### config.mk
export PLATFORM = asap7
export DESIGN_NAME = dma_controller
export DESIGN_NICKNAME = d
export VERILOG_FILES = /design/src/rtl/dma_controller_pkg.sv /design/src/rtl/dma_controller.sv
export SDC_FILE = /design/constraint.sdc
export NUM_CORES = 1
export LEC_CHECK = 0
export BUFFER_PORTS_ARGS = -buffer_cell BUFx2_ASAP7_75t_R
export CORE_UTILIZATION = 53
export CORNER = BC
export CTS_CLUSTER_DIAMETER = 20
export DETAILED_ROUTE_END_ITERATION = 10
export MAX_ROUTING_LAYER = M5
export PLACE_DENSITY = 0.82
export SETUP_SLACK_MARGIN = 10.0
export SYNTH_ARGS = -nofsm -noshare
export SYNTH_HDL_FRONTEND = slang
export SYNTH_SLANG_ARGS = --single-unit
### constraint.sdc
# times in ps, capacitances in fF
create_clock -name Clk -period 330 [get_ports Clk]
set_input_delay 33 -clock Clk [delete_from_list [all_inputs] [get_ports Clk]]
set_output_delay 33 -clock Clk [all_outputs]
set_load 2 [all_outputs]
### src/rtl/dma_controller_pkg.sv
// rtl/dma_controller_pkg.sv - shared sizes and FSM state encoding for the M2 bus-master DMA engine
package dma_controller_pkg;

    localparam int WORD_SIZE       = 16;
    localparam int BLOCK_SIZE      = 64;
    localparam int WORDS_PER_BLOCK = 4;
    localparam int NUM_BLOCKS      = 3;

    typedef enum logic [2:0] {
        ST_IDLE,
        ST_BEGIN,
        ST_WAIT_CMD,
        ST_REQ,
        ST_ISSUE,
        ST_WAIT,
        ST_RELEASE,
        ST_END
    } dma_state_t;

endpackage

### src/rtl/dma_controller.sv
// rtl/dma_controller.sv - M2 bus-master DMA engine; DMA_CYCLE_STEAL_EN releases the bus between blocks
module dma_controller
    import dma_controller_pkg::*;
#(
    parameter int WORD_SIZE       = dma_controller_pkg::WORD_SIZE,
    parameter int BLOCK_SIZE      = dma_controller_pkg::BLOCK_SIZE,
    parameter int WORDS_PER_BLOCK = dma_controller_pkg::WORDS_PER_BLOCK,
    parameter int NUM_BLOCKS      = dma_controller_pkg::NUM_BLOCKS
) (
    input  logic                  Clk,
    input  logic                  Reset_N,
    input  logic                  dev_ready,
    output logic [1:0]            dev_block_idx,
    input  logic [BLOCK_SIZE-1:0] dev_data,
    output logic                  dma_begin_interrupt,
    input  logic                  cmd_valid,
    input  logic [WORD_SIZE-1:0]  dma_set_address,
    output logic                  BR,
    input  logic                  BG,
    output logic                  writeM2,
    output logic [WORD_SIZE-1:0]  address2,
    output logic [BLOCK_SIZE-1:0] data2,
    input  logic                  M2busy,
    output logic                  dma_end_interrupt
);

    localparam logic [1:0] LAST_BLK = 2'(NUM_BLOCKS - 1);

    dma_state_t            state, state_next;
    logic [1:0]            blk, blk_next;
    logic [WORD_SIZE-1:0]  base, base_next;
    logic                  busy_seen, busy_seen_next;
    logic [BLOCK_SIZE-1:0] data_hold, data_hold_next;
    logic [WORD_SIZE-1:0]  blk_addr;

    // Address wraps modulo 2^WORD_SIZE by truncation of the sum.
    assign blk_addr = base + WORD_SIZE'(blk) * WORD_SIZE'(WORDS_PER_BLOCK);

    always_ff @(posedge Clk or negedge Reset_N) begin
        if (!Reset_N) begin
            state     <= ST_IDLE;
            blk       <= '0;
            base      <= '0;
            busy_seen <= 1'b0;
            data_hold <= '0;
        end else begin
            state     <= state_next;
            blk       <= blk_next;
            base      <= base_next;
            busy_seen <= busy_seen_next;
            data_hold <= data_hold_next;
        end
    end

    always_comb begin
        state_next          = state;
        blk_next            = blk;
        base_next           = base;
        busy_seen_next      = busy_seen;
        data_hold_next      = data_hold;
        BR                  = 1'b0;
        writeM2             = 1'b0;
        address2            = '0;
        data2               = '0;
        dev_block_idx       = '0;
        dma_begin_interrupt = 1'b0;
        dma_end_interrupt   = 1'b0;

        case (state)
            ST_IDLE: begin
                if (dev_ready) state_next = ST_BEGIN;
            end
            ST_BEGIN: begin
                dma_begin_interrupt = 1'b1;
                state_next          = ST_WAIT_CMD;
            end
            ST_WAIT_CMD: begin
                if (cmd_valid) begin
                    base_next  = dma_set_address;
                    blk_next   = '0;
                    state_next = ST_REQ;
                end
            end
            ST_REQ: begin
                BR = 1'b1;
                if (BG) state_next = ST_ISSUE;
            end
            ST_ISSUE: begin
                BR            = 1'b1;
                dev_block_idx = blk;
                // Losing the grant takes priority over waiting out a busy memory.
                if (!BG) begin
                    state_next = ST_REQ;
                end else if (!M2busy) begin
                    writeM2        = 1'b1;
                    address2       = blk_addr;
                    data2          = dev_data;
                    data_hold_next = dev_data;
                    busy_seen_next = 1'b0;
                    state_next     = ST_WAIT;
                end
            end
            ST_WAIT: begin
                BR            = 1'b1;
                dev_block_idx = blk;
                address2      = blk_addr;
                data2         = data_hold;
                // Completion needs a busy phase first, so the idle write cycle is not mistaken for done.
                if (M2busy) begin
                    busy_seen_next = 1'b1;
                end else if (busy_seen) begin
                    if (blk == LAST_BLK) begin
                        state_next = ST_END;
                    end else begin
                        blk_next = blk + 2'd1;
`ifdef DMA_CYCLE_STEAL_EN
                        state_next = ST_RELEASE;
`else
                        state_next = ST_ISSUE;
`endif
                    end
                end
            end
`ifdef DMA_CYCLE_STEAL_EN
            ST_RELEASE: begin
                state_next = ST_REQ;
            end
`endif
            ST_END: begin
                dma_end_interrupt = 1'b1;
                state_next        = ST_IDLE;
            end
            default: begin
                state_next = ST_IDLE;
            end
        endcase
    end

endmodule

==> summary.txt, run 1 <==
Timing
  – Fin crit period: 313.5 ps
  – Setup TNS: 0 ps
  – Worst slew margin: 53.34%
  – Endpoints failing setup: 0
  – Max frequency: 3.190 GHz
  – Final worst-path cycle share: 94.99%
  – RSZ-0062 raised after global routing: no
  – Final Slew Violations: 0
  – Final Hold Viols: 0
  – Worst Max-Slew Pin Slew: 149.3 ps
  – Max Clock Skew: 2.968 ps

Global routing
  – Largest net degree at the start of global routing: 82
  – Top Usage Layer GRT: M2
  – Total GRT Usage: 14.13%
  – GR Overflow Total: 0
  – M2 capacity usage during global routing: 23.13%
  – Number of global-route vias before repair: 5788
  – M3 usage: 22.38%
  – GR Util M4: 3.047%
  – First-pass GRT wire length: 2597 um

Drt
  – DR DRC count: 0
  – Post-DRT Antenna Nets: 0
  – Overall via count from detail_route: 6172
  – M3 Routed Length: 820 um
  – DR iter-0 viols: 158
  – Wire length on M2: 527 um
  – M4 WL: 187 um
  – Post-Route WL: 1632 um
  – Vias per inst: 6.658
  – Drt wl/cell: 1.761 um
  – Drt first pass iters: 4

Power and ir drop
  – PD cells: 21470 nW/um2
  – Proportion of power drawn by combinational gates: 45.2%
  – Total Power: 0.002027 W
  – Sw Pwr: 0.0007511 W
  – Seq pwr share: 43.1%
  – Maximum VDD drop: 5.882 mV
  – Internal power: 0.001276 W
  – Clock power share: 11.7%
  – Switching Fraction: 37.06%
  – Leakage Power: 48.21 nW

Run status
  – Outcome: finished clean

Final layout
  – Fillers: 638
  – Reg area: 32.60 um2
  – Final nets: 926
  – P&R area growth vs syn: 34.39%
  – Area of the multi-input gates: 30.50 um2
  – # diodes: 0
  – Share of cells above drive strength 1: 37.60%

Yosys
  – Distinct cells, synth: 27
  – Sequential area share after synthesis: 46.41%
  – Avg Inst Size Synth: 0.1364 um2
  – Mapped Cells: 515
  – Post-Syn Area: 70.25 um2
  – Ys Warns: 1
  – FF+latch count, synth: 86

Die
  – Row cnt: 42
  – DIE AREA: 182.6 um2
  – IO Count: 172
  – Core area: 129.8 um2
  – Die Width: 13.51 um
  – Starting Density: 54.11%
  – DIE HEIGHT: 13.51 um

Place
  – GPL Wtd Cong: 0.6017
  – Post-detail-place hpwl: 1122 um
  – I/O Buffers: 171

Critical path
  – Critical-path maximum fanout: 5
  – Critical Path Source Type: register
  – Critical R2R Launch: state[2]$_DFFE_PN0P_
  – Setup CP Type: register to output pin
  – CP Capture Type: output pin
  – Worst R2R Setup Slack: 98 ps
  – Reg2reg path depth: 6
  – Worst reg2reg path endpoint: data_hold[26]$_DFFE_PN0P_
  – Worst EP required: 297 ps
  – Arr. time, crit path: 280 ps

Clocking
  – Clock slew at reported path FFs: 19 ps
  – Clk Latency, worst-skew pair: 47 ps
  – Root Buffer: BUFx4
  – CTS tree: done
  – Htree depth: 3
  – Clk buf depth: 2
  – Num CTS Buffers: 9
  – Clock sink count: 86

Worst hold path
  – HP Class: input port to async pin

Run
  – Max-cap violations: 0
==> worst max path at each step <==
stage / startpoint / end / slack, ps / cells after the start
after global routing: state[2]$_DFFE_PN0P_ / address2[1] / 8 / 7
after detailed placement: blk[0]$_DFFE_PN0P_ / address2[13] / 45 / 8
final: blk[0]$_DFFE_PN0P_ / address2[13] / 17 / 8
after CTS: base[2]$_DFFE_PN0P_ / address2[13] / 12 / 8
after floorplan: blk[0]$_DFFE_PN0P_ / address2[13] / 68 / 7
after global placement: blk[0]$_DFFE_PN0P_ / address2[13] / 49 / 8
==> state kept, by name, indices dropped and copies added (netlist names) <==
signal	count
base	16
blk	2
busy_seen	1
data_hold	64
state	3
==> layout by cell type (no fill, tap or decap), types with 2 or more instances in the layout <==
cell	synthesis	layout
OAI21x1	5	5
AO21x1	86	86
INVx1	73	72
BUFx2	26	251
BUFx4	0	9
INVx2	1	2
OR4x1	6	6
XOR2x2	6	6
AND3x1	16	16
NOR2x1	88	87
BUFx3	8	19
INVx3	0	3
OR5x1	3	3
NAND2x1	3	3
OR3x1	7	7
AND2x2	11	11
AO32x1	64	64
OR2x2	6	6
AOI21x1	3	3
DFFASRHQNx1	86	86
TIEHIx1	1	86
BUFx8	0	2
==> routing by layer <==
metal / vias to the layer above / part of all wire, %
M5: 0 / 5.9
M2: 3228 / 32
M6: 0 / 0
M3: 504 / 50
M4: 111 / 11
M1: 2329 / -
M7: - / 0
==> cell type report <==
cell class / instances / share of cell area (%)
clock buffer: 12 / 1.483
clock inverter: 3 / 0.2317
inverter: 74 / 3.459
multi-input combinational: 311 / 32.31
sequential: 86 / 34.53
tap: 84 / 2.595
tie: 86 / 3.985
timing repair buffer: 271 / 21.41
==> per-stage QoR <==
stage / hold slack (ps) / util, % / area (um2) / setup WS [ps] / instances
detailed placement: 41.36 / 66.35 / 86.14 / 44.86 / 824
CTS: 6.597 / 72.36 / 93.94 / 12.26 / 923
global placement: 41.03 / 66.35 / 86.14 / 49.11 / 824
finish: 3.486 / 72.72 / 94.41 / 16.53 / 927
floorplan: 16.10 / - / 73.96 / 68.28 / 600
global route: 5.685 / 72.72 / 94.41 / 7.924 / 927
==> synthesized netlist by cell type <==
| master | n | area [um2] |
|---|---|---|
| OR3x1 | 7 | 0.6124 |
| XOR2x2 | 6 | 0.9623 |
| AND4x2 | 1 | 0.1166 |
| AND2x2 | 11 | 0.9623 |
| AOI21x1 | 3 | 0.3499 |
| AO32x1 | 64 | 7.465 |
| AOI22x1 | 1 | 0.1458 |
| OR4x1 | 6 | 0.6124 |
| OR2x2 | 6 | 0.5249 |
| OAI21x1 | 5 | 0.5832 |
| AND3x1 | 16 | 1.400 |
| BUFx2 | 26 | 1.895 |
| DFFASRHQNx1 | 86 | 32.60 |
| XNOR2x2 | 1 | 0.1604 |
| INVx2 | 1 | 0.05832 |
| BUFx6f | 9 | 1.312 |
| NAND2x1 | 3 | 0.2624 |
| INVx1 | 73 | 3.193 |
| OA21x2 | 1 | 0.1021 |
| BUFx3 | 8 | 0.6998 |
| AND5x2 | 1 | 0.2916 |
| TIEHIx1 | 1 | 0.04374 |
| FAx1 | 1 | 0.2041 |
| OA211x2 | 1 | 0.1166 |
| NOR2x1 | 88 | 7.698 |
| OR5x1 | 3 | 0.3499 |
| AO21x1 | 86 | 7.523 |
==> what timing repair did <==
action	4_1_cts	5_1_grt
setup endpoints to repair	4	16
setup buffers	4	4
pin swaps	2	6
hold endpoints to repair	80	0
hold buffers	80	0
gates resized for setup	0	4
==> critical path: stages, from the launching register on <==
cell         delay, ps
DFFASRHQNx1         44
OR2x2               21
FAx1                19
INVx1               12
OR5x1               43
OR4x1               38
XOR2x2              27
AND2x2              14
BUFx3               13
==> power groups by stage <==
stage,logic [W],clock network [W],registers (W)
after CTS,0.000902,0.000240,0.000872
final,0.000916,0.000237,0.000874
after floorplan,0.000739,0,0.000861
after global routing,0.000957,0.000252,0.000886
after detailed placement,0.000869,0,0.000886
after global placement,0.000854,0,0.000880
==> logic make-up after synthesis <==
logic type | Yosys count | share of synthesized area [%]
buf+inv | 117 | 10.19
other cells | 1 | 0.06227
simple gates | 142 | 18.26
flops | 86 | 46.41
compound gates | 161 | 23.18
fa+ha+maj | 1 | 0.2906
xor+xnor | 7 | 1.598
(Power assumes the default switching activity.)
==> inputs of run 2 (changes only) <==
Settings changed: CORE_UTILIZATION 53 to 57, PLACE_DENSITY 0.82 to 0.87.
Clock period 330 ps to 386 ps, I/O delays scaled along.
==> run 2 against run 1 <==
Clock skew decreased by 0.36 ps; clock-buffer cell count increased by 1; clock power decreased by 19%; worst hold slack got worse by 1.2 ps; final area decreased by 7.4%; register-to-register slack got worse by 14 ps; final cell count decreased by 10%; sequential share of layout area increased by 2.8 points; wire length decreased by 6.4%; die area decreased by 6.0%; largest cell class unchanged.
==> summary.txt, run 2 (synthesis gave the netlist of run 1 again) <==
Run status
  – Outcome: finished clean

Drt
  – Vias per inst: 6.859 (+3.0%)
  – Post-Route WL: 1527 um (-6.4%)
  – Overall via count from detail_route: 5720 (-7.3%)
  – DR DRC count: 0 (unchanged)
  – M3 Routed Length: 714 um (-13%)
  – Drt first pass iters: 4 (unchanged)
  – M4 WL: 208 um (+11%)
  – Post-DRT Antenna Nets: 0 (unchanged)
  – DR iter-0 viols: 171 (+8.2%)
  – Drt wl/cell: 1.831 um (+4.0%)
  – Wire length on M2: 507 um (-3.8%)

Worst hold path
  – HP Class: input port to register
  – Hold_sp: dev_data[12]
  – Worst Hold Depth: 2
  – Hold Crit Endpoint: data_hold[12]$_DFFE_PN0P_

Final layout
  – Largest Register: data_hold
  – Most frequent cells in the layout: BUFx2, NOR2x1, AO21x1, DFFASRHQNx1, TIEHIx1
  – Final nets: 836 (-9.7%)
  – Share of cells above drive strength 1: 29.97% (-7.6 points)
  – Registers with the most flip-flops: data_hold (64), base (16), state (3)
  – Max reg flops: 64 (unchanged)
  – Final core occ: 73.12% (+0.40 points)
  – P&R area growth vs syn: 24.45%
  – Most common cell after layout, fill and taps aside: BUFx2
  – # diodes: 0 (unchanged)

Global routing
  – M3 usage: 20.38% (-2.0 points)
  – First-pass GRT wire length: 2429 um (-6.5%)
  – GR Overflow Total: 0 (unchanged)
  – GR Util M4: 3.246% (+0.20 points)
  – Total GRT Usage: 14.03% (-0.10 points)
  – Top Usage Layer GRT: M2
  – Number of global-route vias before repair: 5302 (-8.4%)
  – Largest net degree at the start of global routing: 89 (+8.5%)
  – M2 capacity usage during global routing: 25.46% (+2.3 points)

Die
  – Die Width: 13.10 um (-3.0%)
  – Starting Density: 58.76% (+4.6 points)
  – DIE HEIGHT: 13.10 um (-3.0%)
  – Core area: 119.6 um2 (-7.9%)
  – IO Count: 172 (unchanged)
  – Row cnt: 40 (-4.8%)
  – DIE AREA: 171.6 um2 (-6.0%)

Timing
  – Max Clock Skew: 2.604 ps (-0.3641 ps)
  – Fin crit period: 359.9 ps
  – Worst slew margin: 37.37% (-16 points)
  – Final worst-path cycle share: 93.25%
  – Final Slew Violations: 0 (unchanged)
  – Final Hold Viols: 0 (unchanged)
  – Max frequency: 2.778 GHz
  – Worst Max-Slew Pin Slew: 200.4 ps (+51.10 ps)
  – Endpoints failing setup: 0 (unchanged)
  – Setup TNS: 0 ps (unchanged)
  – RSZ-0062 raised after global routing: no

Critical path
  – Worst reg2reg path endpoint: data_hold[51]$_DFFE_PN0P_
  – Critical-path maximum fanout: 88 (+83)
  – Worst EP required: 347 ps (+50 ps)
  – Arr. time, crit path: 321 ps (+41 ps)
  – CP Capture Type: output pin
  – Reg2reg path depth: 7 (+1)
  – Critical R2R Launch: state[2]$_DFFE_PN0P_
  – Setup CP Type: register to output pin
  – Critical Path Source Type: register
  – Worst R2R Setup Slack: 83 ps (-14 ps)

Clocking
  – Htree depth: 3 (unchanged)
  – CTS tree: done
  – Clk buf depth: 2 (unchanged)
  – Num CTS Buffers: 9 (unchanged)
  – # Post-CTS Setup Buffers: 0 (-4)
  – Clock slew at reported path FFs: 20 ps (about the same)
  – Root Buffer: BUFx4
  – Clock sink count: 86 (unchanged)
  – Clk Latency, worst-skew pair: 46 ps (about the same)

Place
  – GPL Wtd Cong: 0.5955 (-1.0%)
  – I/O Buffers: 171 (unchanged)
  – Post-detail-place hpwl: 1131 um (+0.79%)

Power and ir drop
  – Switching Fraction: 37.44% (+0.38 points)
  – Leakage Power: 43.32 nW (-10%)
  – Seq pwr share: 45.0% (+1.9 points)
  – Clock power share: 11.4% (-0.3 points)
  – Proportion of power drawn by combinational gates: 43.7% (-1.5 points)
  – Internal power: 0.001056 W (-17%)
  – PD cells: 19300 nW/um2 (-10%)
  – Maximum VDD drop: 9.343 mV (+59%)
  – Sw Pwr: 0.0006318 W (-16%)

Run
  – Max-cap violations: 0 (unchanged)
[run 2: cell count changes in the layout (fill, tap and decap cells not counted)]
cell | previous run | this run
BUFx3 | 19 | 5
BUFx12 | 1 | 0
NOR2x1 | 87 | 88
INVx2 | 2 | 1
NOR2x2 | 1 | 0
BUFx6f | 1 | 3
INVx3 | 3 | 2
BUFx8 | 2 | 1
INVx1 | 72 | 73
BUFx2 | 251 | 176
INVx4 | 0 | 1
[run 2: worst max-delay path, cell delays in order (launching register included)]
cell and delay [ps]:
DFFASRHQNx1 70, INVx1 39, AND2x2 22, AND4x2 31, BUFx6f 31, AO32x1 34
BUFx2 16
[run 2: cell type report]
| class | count | area [um2] |
|---|---|---|
| clock inverters | 3 | 0.2333 |
| well taps | 80 | 2.333 |
| multi-input cells | 311 | 30.44 |
| inverters | 74 | 3.251 |
| repair buffers | 181 | 13.49 |
| clock buffers | 13 | 1.312 |
| flip-flops and latches | 86 | 32.60 |
| tie cells | 86 | 3.762 |
| fillers | 619 | 32.13 |
[run 2: what timing repair did]
item | in CTS | in global routing
endpoints found under the hold margin | 0 | 2
hold buffers | 0 | 2
resized for setup | 0 | 0
[run 2: through the flow]
stage | setup WS, ps | hold slack (ps) | std cells | total power, W | area [um2]
after floorplan | 118.7 | 21.70 | 600 | 0.001368 | 73.96
after global placement | 92.59 | 40.75 | 816 | 0.001480 | 85.73
after detailed placement | 88.11 | 41.23 | 816 | 0.001499 | 85.73
after CTS | 35.10 | 1.402 | 832 | 0.001687 | 87.28
after global routing | 23.16 | 0.09198 | 834 | 0.001748 | 87.42
final | 26.06 | 2.272 | 834 | 0.001688 | 87.42
[run 2: power by group through the flow]
stage	clock network, W	registers (W)	logic [W]
floorplan	0	0.000736	0.000632
global placement	0	0.000762	0.000718
detailed placement	0	0.000767	0.000732
CTS	0.000194	0.000759	0.000734
global route	0.000203	0.000771	0.000773
finish	0.000192	0.000759	0.000737
[run 2: worst max-delay path by stage]
stage / start / slack, ps / to
3_3_place_gp: state[2]$_DFFE_PN0P_ / 93 / address2[1]
4_1_cts: state[2]$_DFFE_PN0P_ / 35 / address2[1]
2_1_floorplan: blk[0]$_DFFE_PN0P_ / 119 / address2[13]
5_1_grt: state[2]$_DFFE_PN0P_ / 23 / address2[1]
6_report: state[2]$_DFFE_PN0P_ / 26 / data2[23]
3_5_place_dp: state[2]$_DFFE_PN0P_ / 88 / address2[1]
[run 2: per-layer routing]
layer	part of all wire [%]	vias up
M1	-	2150
M2	33	2998
M3	47	473
M4	14	99
M5	6.3	0
M6	0	0
M7	0	-
==> inputs of run 3 (changes only) <==
--- a/config.mk
+++ b/config.mk
@@ -7,4 +7,5 @@
 export LEC_CHECK = 0
 export BUFFER_PORTS_ARGS = -buffer_cell BUFx2_ASAP7_75t_R
+export CORE_ASPECT_RATIO = 0.75
 export CORE_UTILIZATION = 57
 export CORNER = BC
==> constraint.sdc (replaced) <==
# times in ps, capacitances in fF
create_clock -name Clk -period 386 [get_ports Clk]
set_input_delay 77.2 -clock Clk [delete_from_list [all_inputs] [get_ports Clk]]
set_output_delay 77.2 -clock Clk [all_outputs]
set_load 2 [all_outputs]
==> run 3 against run 2 <==
Non-clock buffer count up 11; setup slack worse by 7.7 ps; die area is 0.27% higher; clock skew increased by 0.79 ps; sequential power decreased by 1%; critical path type unchanged; highest routed layer unchanged.
==> summary.txt, run 3 (synthesis gave the netlist of run 1 again) <==
Critical path
  – Crit-path cells: OR2x2, FAx1, INVx1, OR5x1, OR4x1, XOR2x2, AND2x2, BUFx2
  – Worst reg2reg path endpoint: base[3]$_DFFE_PN0P_
  – Critical-path maximum fanout: 5 (-94%)
  – Reg2reg path depth: 7 (unchanged)
  – Worst R2R Setup Slack: 108 ps (+25 ps)
  – Arr. time, crit path: 290 ps (-31 ps)
  – Critical path's largest stage delay: 45 ps (-25 ps)
  – Critical Path Source Type: register
  – Setup CP Type: register to output pin
  – Critical R2R Launch: state[1]$_DFFE_PN0P_
  – CP Capture Type: output pin
  – CP max-delay cell: DFFASRHQNx1
  – Worst EP required: 309 ps (-39 ps)

Drt
  – Vias per inst: 6.951 (+1.3%)
  – Drt first pass iters: 4 (unchanged)
  – Overall via count from detail_route: 5804 (+1.5%)
  – Drt wl/cell: 1.851 um (+1.1%)
  – DR DRC count: 0 (unchanged)
  – Post-Route WL: 1546 um (+1.2%)
  – Post-DRT Antenna Nets: 0 (unchanged)
  – DR iter-0 viols: 165 (-3.5%)

Final layout
  – Share of cells above drive strength 1: 30.98% (+1.0 points)
  – Registers with the most flip-flops: data_hold (64), base (16), state (3)
  – Fillers: 624 (+0.81%)
  – Max reg flops: 64 (unchanged)
  – # diodes: 0 (unchanged)
  – P&R area growth vs syn: 26.09%
  – Largest Register: data_hold
  – Most common cell after layout, fill and taps aside: BUFx2
  – Final nets: 847 (+1.3%)
  – Most frequent cells in the layout: BUFx2, NOR2x1, AO21x1, DFFASRHQNx1, TIEHIx1

Timing
  – Worst slew margin: 51.11% (+14 points)
  – Max Clock Skew: 3.390 ps (+0.7867 ps)
  – Endpoints failing setup: 0 (unchanged)
  – Final Slew Violations: 0 (unchanged)
  – Final Hold Viols: 0 (unchanged)
  – RSZ-0062 raised after global routing: no
  – Worst Max-Slew Pin Slew: 156.4 ps (-43.97 ps)
  – Fin crit period: 367.7 ps (+7.739 ps)
  – Final worst-path cycle share: 95.25% (+2.0 points)
  – Setup TNS: 0 ps (unchanged)
  – Max frequency: 2.720 GHz (-2.1%)

Power and ir drop
  – PD cells: 19320 nW/um2 (+0.11%)
  – Total Power: 0.001712 W (+1.4%)
  – Proportion of power drawn by combinational gates: 44.2% (+0.5 points)
  – Leakage Power: 45.28 nW (+4.5%)
  – Sw Pwr: 0.0006421 W (+1.6%)
  – Maximum VDD drop: 4.627 mV (-50%)
  – Switching Fraction: 37.51% (+0.071 points)
  – Seq pwr share: 43.7% (-1.3 points)
  – Clock power share: 12.1% (+0.7 points)
  – Internal power: 0.001070 W (+1.3%)

Run status
  – Outcome: finished clean

Place
  – Post-detail-place hpwl: 1138 um (+0.69%)
  – GPL Wtd Cong: 0.6028 (+1.2%)
  – I/O Buffers: 171 (unchanged)

Clocking
  – Clock sink count: 86 (unchanged)
  – CTS tree: done
  – Htree depth: 3 (unchanged)
  – Clock slew at reported path FFs: 20 ps (about the same)
  – Num CTS Buffers: 9 (unchanged)
  – Clk buf depth: 2 (unchanged)
  – Root Buffer: BUFx4
  – Hold-fix buffers, CTS: 0 (unchanged)
  – Clk Latency, worst-skew pair: 48 ps (+2 ps)
  – Post-cts sizing count: 0 (unchanged)

Global routing
  – GR Overflow Total: 0 (unchanged)
  – Number of global-route vias before repair: 5418 (+2.2%)
  – Total GRT Usage: 14.34% (+0.31 points)
  – First-pass GRT wire length: 2474 um (+1.9%)
  – Largest net degree at the start of global routing: 77 (-13%)

Die
  – IO Count: 172 (unchanged)
  – Row cnt: 35 (-13%)
  – Die Width: 14.82 um (+13%)
  – DIE HEIGHT: 11.61 um (-11%)
  – DIE AREA: 172.1 um2 (+0.27%)
  – Starting Density: 58.33% (-0.43 points)
  – Core area: 120.4 um2 (+0.73%)

Worst hold path
  – Hold Crit Endpoint: base[7]$_DFFE_PN0P_
  – HP Class: input port to register
  – Worst Hold Depth: 2 (unchanged)
  – Hold_sp: dma_set_address[7]

Run
  – Max-cap violations: 0 (unchanged)
[run 3: changes by cell type in the layout (fill, tap and decap cells not counted), sizes merged]
cell,change
BUF,+10
INV,+1
[run 3: how the worst max path moves through the flow]
stage / start / endpoint / slack (ps) / depth (start not counted)
floorplan: blk[0]$_DFFE_PN0P_ / address2[13] / 80 / 7
global placement: blk[0]$_DFFE_PN0P_ / address2[13] / 62 / 8
detailed placement: blk[0]$_DFFE_PN0P_ / address2[13] / 59 / 8
CTS: blk[1]$_DFFE_PN0P_ / address2[13] / 12 / 7
global route: base[2]$_DFFE_PN0P_ / address2[13] / 11 / 8
finish: blk[0]$_DFFE_PN0P_ / address2[13] / 18 / 8
[run 3: repair_timing]
action                                  4_1_cts  5_1_grt
gates cloned                                  0        0
endpoints found under the setup margin        1       14
setup buffers                                 2        8
[run 3: metal layers]
| layer | track usage [%] | vias to the layer above | routed length, um | share of wire (%) |
|---|---|---|---|---|
| M1 | - | 2172 | - | - |
| M2 | 24.45 | 3008 | 510 | 33 |
| M3 | 20.53 | 507 | 726 | 47 |
| M4 | 5.015 | 117 | 209 | 14 |
| M5 | 4.604 | 0 | 100 | 6.5 |
| M6 | - | 0 | 0 | 0 |
| M7 | - | - | 0 | 0 |
[run 3: power groups by stage]
stage	registers, W	logic, W	clock network (W)
2_1_floorplan	0.000736	0.000632	0
3_3_place_gp	0.000754	0.000727	0
3_5_place_dp	0.000758	0.000743	0
4_1_cts	0.000747	0.000752	0.000210
5_1_grt	0.000758	0.000793	0.000219
6_report	0.000748	0.000757	0.000207
[run 3: area by class of cell]
class / count / area [um2] / area share (%)
Tie cell: 86 / 3.762 / 4.247
Inverter: 74 / 3.251 / 3.671
Tap cell: 70 / 2.041 / 2.305
Sequential cell: 86 / 32.60 / 36.81
Clock inverter: 4 / 0.3645 / 0.4115
Clock buffer: 12 / 1.341 / 1.514
Timing Repair Buffer: 192 / 14.77 / 16.67
Multi-Input combinational cell: 311 / 30.44 / 34.37
[run 3: metrics by stage]
stage | std cells | hold slack [ps] | util (%) | area (um2) | setup slack [ps]
3_5_place_dp | 809 | 41.50 | 71.40 | 85.99 | 58.91
3_3_place_gp | 809 | 41.01 | 71.40 | 85.99 | 62.27
4_1_cts | 827 | 37.99 | 72.97 | 87.87 | 12.38
2_1_floorplan | 600 | 39.70 | - | 73.96 | 80.08
6_report | 835 | 38.78 | 73.55 | 88.57 | 18.33
5_1_grt | 835 | 36.52 | 73.55 | 88.57 | 10.51
[run 3: critical path: cells and delay by family (launching register included)]
family	cells	cell delay, ps
xor gates and xnor gates	1	28
adders and majority gates	1	21
buffers and inverters	2	31
DFF	1	45
and+or+nand+nor	4	116
